<file path="config.mk">
export PLATFORM = asap7
export DESIGN_NAME = irq_timer
export DESIGN_NICKNAME = d
export VERILOG_FILES = /design/src/rtl/irq_timer_pkg.sv /design/src/rtl/irq_timer.sv
export SDC_FILE = /design/constraint.sdc
export NUM_CORES = 1
export LEC_CHECK = 0
export ABC_AREA = 1
export CAP_MARGIN = 10
export CORE_MARGIN = 1.5
export CORE_UTILIZATION = 30
export CORNER = TC
export CTS_CLUSTER_DIAMETER = 8
export CTS_CLUSTER_SIZE = 16
export DETAILED_ROUTE_END_ITERATION = 8
export DONT_BUFFER_PORTS = 1
export PLACE_DENSITY_LB_ADDON = 0.12
export SYNTH_ARGS = -nofsm -noshare
export SYNTH_HDL_FRONTEND = slang
export SYNTH_SLANG_ARGS = --single-unit
</file>
<file path="constraint.sdc">
# times in ps, capacitances in fF
create_clock -name clk -period 390 [get_ports clk]
set_input_delay 78 -clock clk [delete_from_list [all_inputs] [get_ports clk]]
set_output_delay 78 -clock clk [all_outputs]
set_load 0.5 [all_outputs]
</file>
<file path="src/rtl/irq_timer_pkg.sv">
// irq_timer_pkg: shared register offsets, CTRL bit positions, mode codes and FSM encodings
package irq_timer_pkg;
  localparam logic [1:0] OFF_CTRL = 2'd0;
  localparam logic [1:0] OFF_PRESET = 2'd1;
  localparam logic [1:0] OFF_COUNT = 2'd2;
  localparam int CTRL_EN = 0;
  localparam int CTRL_MODE_LO = 1;
  localparam int CTRL_MODE_HI = 2;
  localparam int CTRL_IM = 3;
  localparam logic [1:0] MODE_ONESHOT = 2'd0;
  localparam logic [1:0] MODE_PERIODIC = 2'd1;
  localparam logic [1:0] ST_IDLE = 2'd0;
  localparam logic [1:0] ST_LOAD = 2'd1;
  localparam logic [1:0] ST_CNT = 2'd2;
  localparam logic [1:0] ST_INT = 2'd3;
endpackage

</file>
<file path="src/rtl/irq_timer.sv">
// irq_timer: memory-mapped countdown timer (CTRL/PRESET/COUNT) raising irq to one CP0 HWInt bit; ports clk, reset, addr, we, wdata, rdata, irq
module irq_timer
  import irq_timer_pkg::*;
#(
  parameter logic [31:0] PRESET_RST = 32'h0000_0000
) (
  input  logic        clk,
  input  logic        reset,
  input  logic [1:0]  addr,
  input  logic        we,
  input  logic [31:0] wdata,
  output logic [31:0] rdata,
  output logic        irq
);
  logic [3:0] ctrl;
  logic [31:0] preset, count;
  logic [1:0] state, mode;
  logic pending, en, wr_ctrl, wr_preset;
  assign en = ctrl[CTRL_EN];
  assign mode = ctrl[CTRL_MODE_HI:CTRL_MODE_LO];
  assign wr_ctrl = we && addr == OFF_CTRL;
  assign wr_preset = we && addr == OFF_PRESET;
  always_ff @(posedge clk) begin
    if (reset) begin
      ctrl <= '0;
      preset <= PRESET_RST;
      count <= '0;
      state <= ST_IDLE;
      pending <= 1'b0;
    end else begin
      case (state)
        ST_IDLE: if (en) state <= ST_LOAD;
        ST_LOAD: begin
          count <= preset;
          state <= ST_CNT;
        end
        ST_CNT:
          if (!en) state <= ST_IDLE;
          else if (count == '0) begin
            state <= ST_INT;
            pending <= 1'b1;
          end else count <= count - 32'd1;
        default:
          if (mode == MODE_PERIODIC) begin
            pending <= 1'b0;
            state <= ST_LOAD;
          end else begin
            ctrl[CTRL_EN] <= 1'b0;
            state <= ST_IDLE;
          end
      endcase
      // a CTRL write overrides the FSM's own En clear and always acknowledges pending
      if (wr_ctrl) begin
        ctrl <= wdata[3:0];
        pending <= 1'b0;
      end
      if (wr_preset) preset <= wdata;
    end
  end
  always_comb begin
    rdata = addr == OFF_CTRL ? {28'd0, ctrl} :
            addr == OFF_PRESET ? preset :
            addr == OFF_COUNT ? count : 32'd0;
  end
  assign irq = pending & ctrl[CTRL_IM];
endmodule
</file>
==> run metrics <==
Layout Nets=711; Worst R2R End=count[25]; Synth Instances=687; slew margin rel.=0.5654; most used cell, CP=NAND2x2; syn nets=724; Placed Cells=779; Worst path depth=10; Seq/Total Area, Yosys=0.2720; hold buffers post-CTS=0; Finished Core Util=0.3205; CP Max Fanout=25; status=finished, final reports clean; Clock Pin Slew Worst Setup and Hold Paths=25 ps; CP Cell Sequence=NAND2x2 > NOR2x2 > NAND2x2 > NOR2x2 > NAND2x2 > AOI21x1 > BUFx6f > AOI21x1 > OAI21x1 > INVx1; DR WL/cell=2.308 µm; highest clock rate=2838 MHz; Avg Cell Area, Syn=0.1108 µm²; Area growth, synth to finish=4.712%; CTS Buf Count=9; crit-path max cell delay=77 ps; RSZ-0062 raised after global routing=false; Final Hold Fails=0; Final HPWL DP=1379 µm; worst skew pair latency=65 ps; crit path kind=reg -> reg; Initial Util=0.3061; setup repair bufs after CTS=0; Cell Area, Synth=76.11 µm²; core area=248.6 µm²; drt drc=0; largest net degree at the start of global routing=65; TritonCTS clock tree=done; R2R cell count=10; WL M2=791 µm; most frequent cells in the layout=NAND2x1, INVx1, NOR2x1; placed cell areas=77.87 µm²; cell area after layout=79.69 µm²; Die W=18.93 µm; Die Ht=18.93 µm; vias in the first global route=4972; element type at the critical path end=register; crit share post-route=0.9035; Initial DRC Count=51; Port Buffers=0; setup_tns=0 ps; Die Footprint=358.2 µm²; Buf+Inv Stages, Crit Path=2; WL final=1835 µm; count of final setup violators=0; Slowest-stage cell, CP=DFFHQNx1; GR Util All Layers=0.06144; worst path required time=443 ps; Top-Level Pins=70; crit path DAT=405 ps; Least-Margin Pin Slew=139.1 ps; H-tree depth=3; Post-Layout Cell Count=795; Root Driver=BUFx4; gpl congestion=0.5456; PD cells=6592 nW/µm²; post-layout min period=352.4 ps; final antenna-violating net count=0; clk sinks=71; maxcap violations=0; FP Rows=58; Seq cells post-synth=71; CTS resizes=0; ratio of cells with drive above 1 in the final layout=0.1517; worst min path class=in -> reg; GRT Residual Overflow=0; M3 WL post-DR=841 µm; Synth Flop Type=DFFHQNx1; WL M4=133 µm; R2R Path Start=count[1]; Yosys cell types=30; R2R Setup Slk=38 ps; clk_skew=4.870 ps; Syn. warnings=1; Worst Setup EP=count[25]; commonest non-fill, non-tap cell in the layout=NAND2x1; CP Launch Type=register; via/cell ratio=6.787; first-pass GRT wire length=2778 µm; FFs w/ async S/R, synth=0; final slew viol count=0; diode count=0; CP startpoint=count[1]; Worst VDD drop=1643 µV; Top delay family on crit path=simple AND/OR/NAND/NOR gates; vias=5396; drt pass-1 iters=4; LEAKAGE=69.20 nW; Fin Hold WS=8.998 ps; Clock Path Buffers=2
cell usage after synthesis, types with 4 or more instances:
master    count  area [µm²]
XOR2x2        5      0.8019
AO22x1       28       3.674
AO221x1       4      0.5832
AO21x1       22       1.925
NAND2x2       4      0.5832
AOI21x1      37       4.316
OAI21x1      30       3.499
BUFx2        29       2.114
NAND3x1      15       2.406
DFFHQNx1     71       20.70
AND2x2       16       1.400
OA211x2      33       3.849
NOR2x1       94       8.223
INVx1       120       5.249
BUFx3         4      0.3499
AND3x1       13       1.137
OA21x2       10       1.021
NAND2x1     128       11.20
worst register-to-register path, delay by kind of cell (launching register included):
| family | cells | stage delay, ps |
|---|---|---|
| buffers and inverters | 2 | 46 |
| AND/OR/NAND/NOR | 5 | 143 |
| AO/OA/AOI/OAI | 3 | 75 |
| flip-flops | 1 | 77 |
report_power, final:
group          switching, W  total, W  internal (W)
Sequential       0.00000640  0.000231      0.000225
Clock             0.0000835  0.000159     0.0000760
Combinational     0.0000854  0.000135     0.0000493
state kept, by name (all words and copies together) (netlist names):
signal   count
count       32
state        2
ctrl         4
pending      1
preset      32
worst min path at each step:
stage / start / end / slack, ps / depth (start not counted)
2_1_floorplan: count[7] / count[7] / 65 / 1
3_3_place_gp: count[1] / count[1] / 68 / 1
3_5_place_dp: count[1] / count[1] / 70 / 1
4_1_cts: reset / count[5] / 8 / 1
5_1_grt: reset / count[5] / 4 / 1
6_report: reset / count[4] / 9 / 1
kinds of logic (layout without fill, tap and decap cells):
group	after synthesis	after routing	share of synthesized area
compound gates	170	170	0.2598
xor+xnor	6	6	0.01264
buf+inv	158	150	0.1092
flops	71	71	0.2720
simple gates	282	282	0.3464
metal layers:
layer | up-vias | track usage | share of wire
M7 | - | 0 | 0
M5 | 0 | 0.02135 | 0.038
M6 | 0 | 0 | 0
M4 | 53 | 0.01989 | 0.072
M3 | 219 | 0.1161 | 0.46
M2 | 2960 | 0.1432 | 0.43
M1 | 2164 | - | -
metrics by stage:
stage          total power, W  setup slack (ps)
2_1_floorplan       0.0003609             65.89
3_3_place_gp        0.0003756             50.72
3_5_place_dp        0.0003759             42.54
4_1_cts             0.0005306             42.46
5_1_grt             0.0005453             23.16
6_report            0.0005253             37.62
area by class of cell:
class | instances | area (µm²)
fill | 1224 | 168.9
sequential | 71 | 20.70
multi-input combinational | 458 | 47.09
clock inverter | 3 | 0.2624
tap | 116 | 3.383
clock buffer | 13 | 1.560
inverter | 121 | 5.322
timing repair buffer | 13 | 1.371
Note: power is estimated with default switching activity, not from simulation.
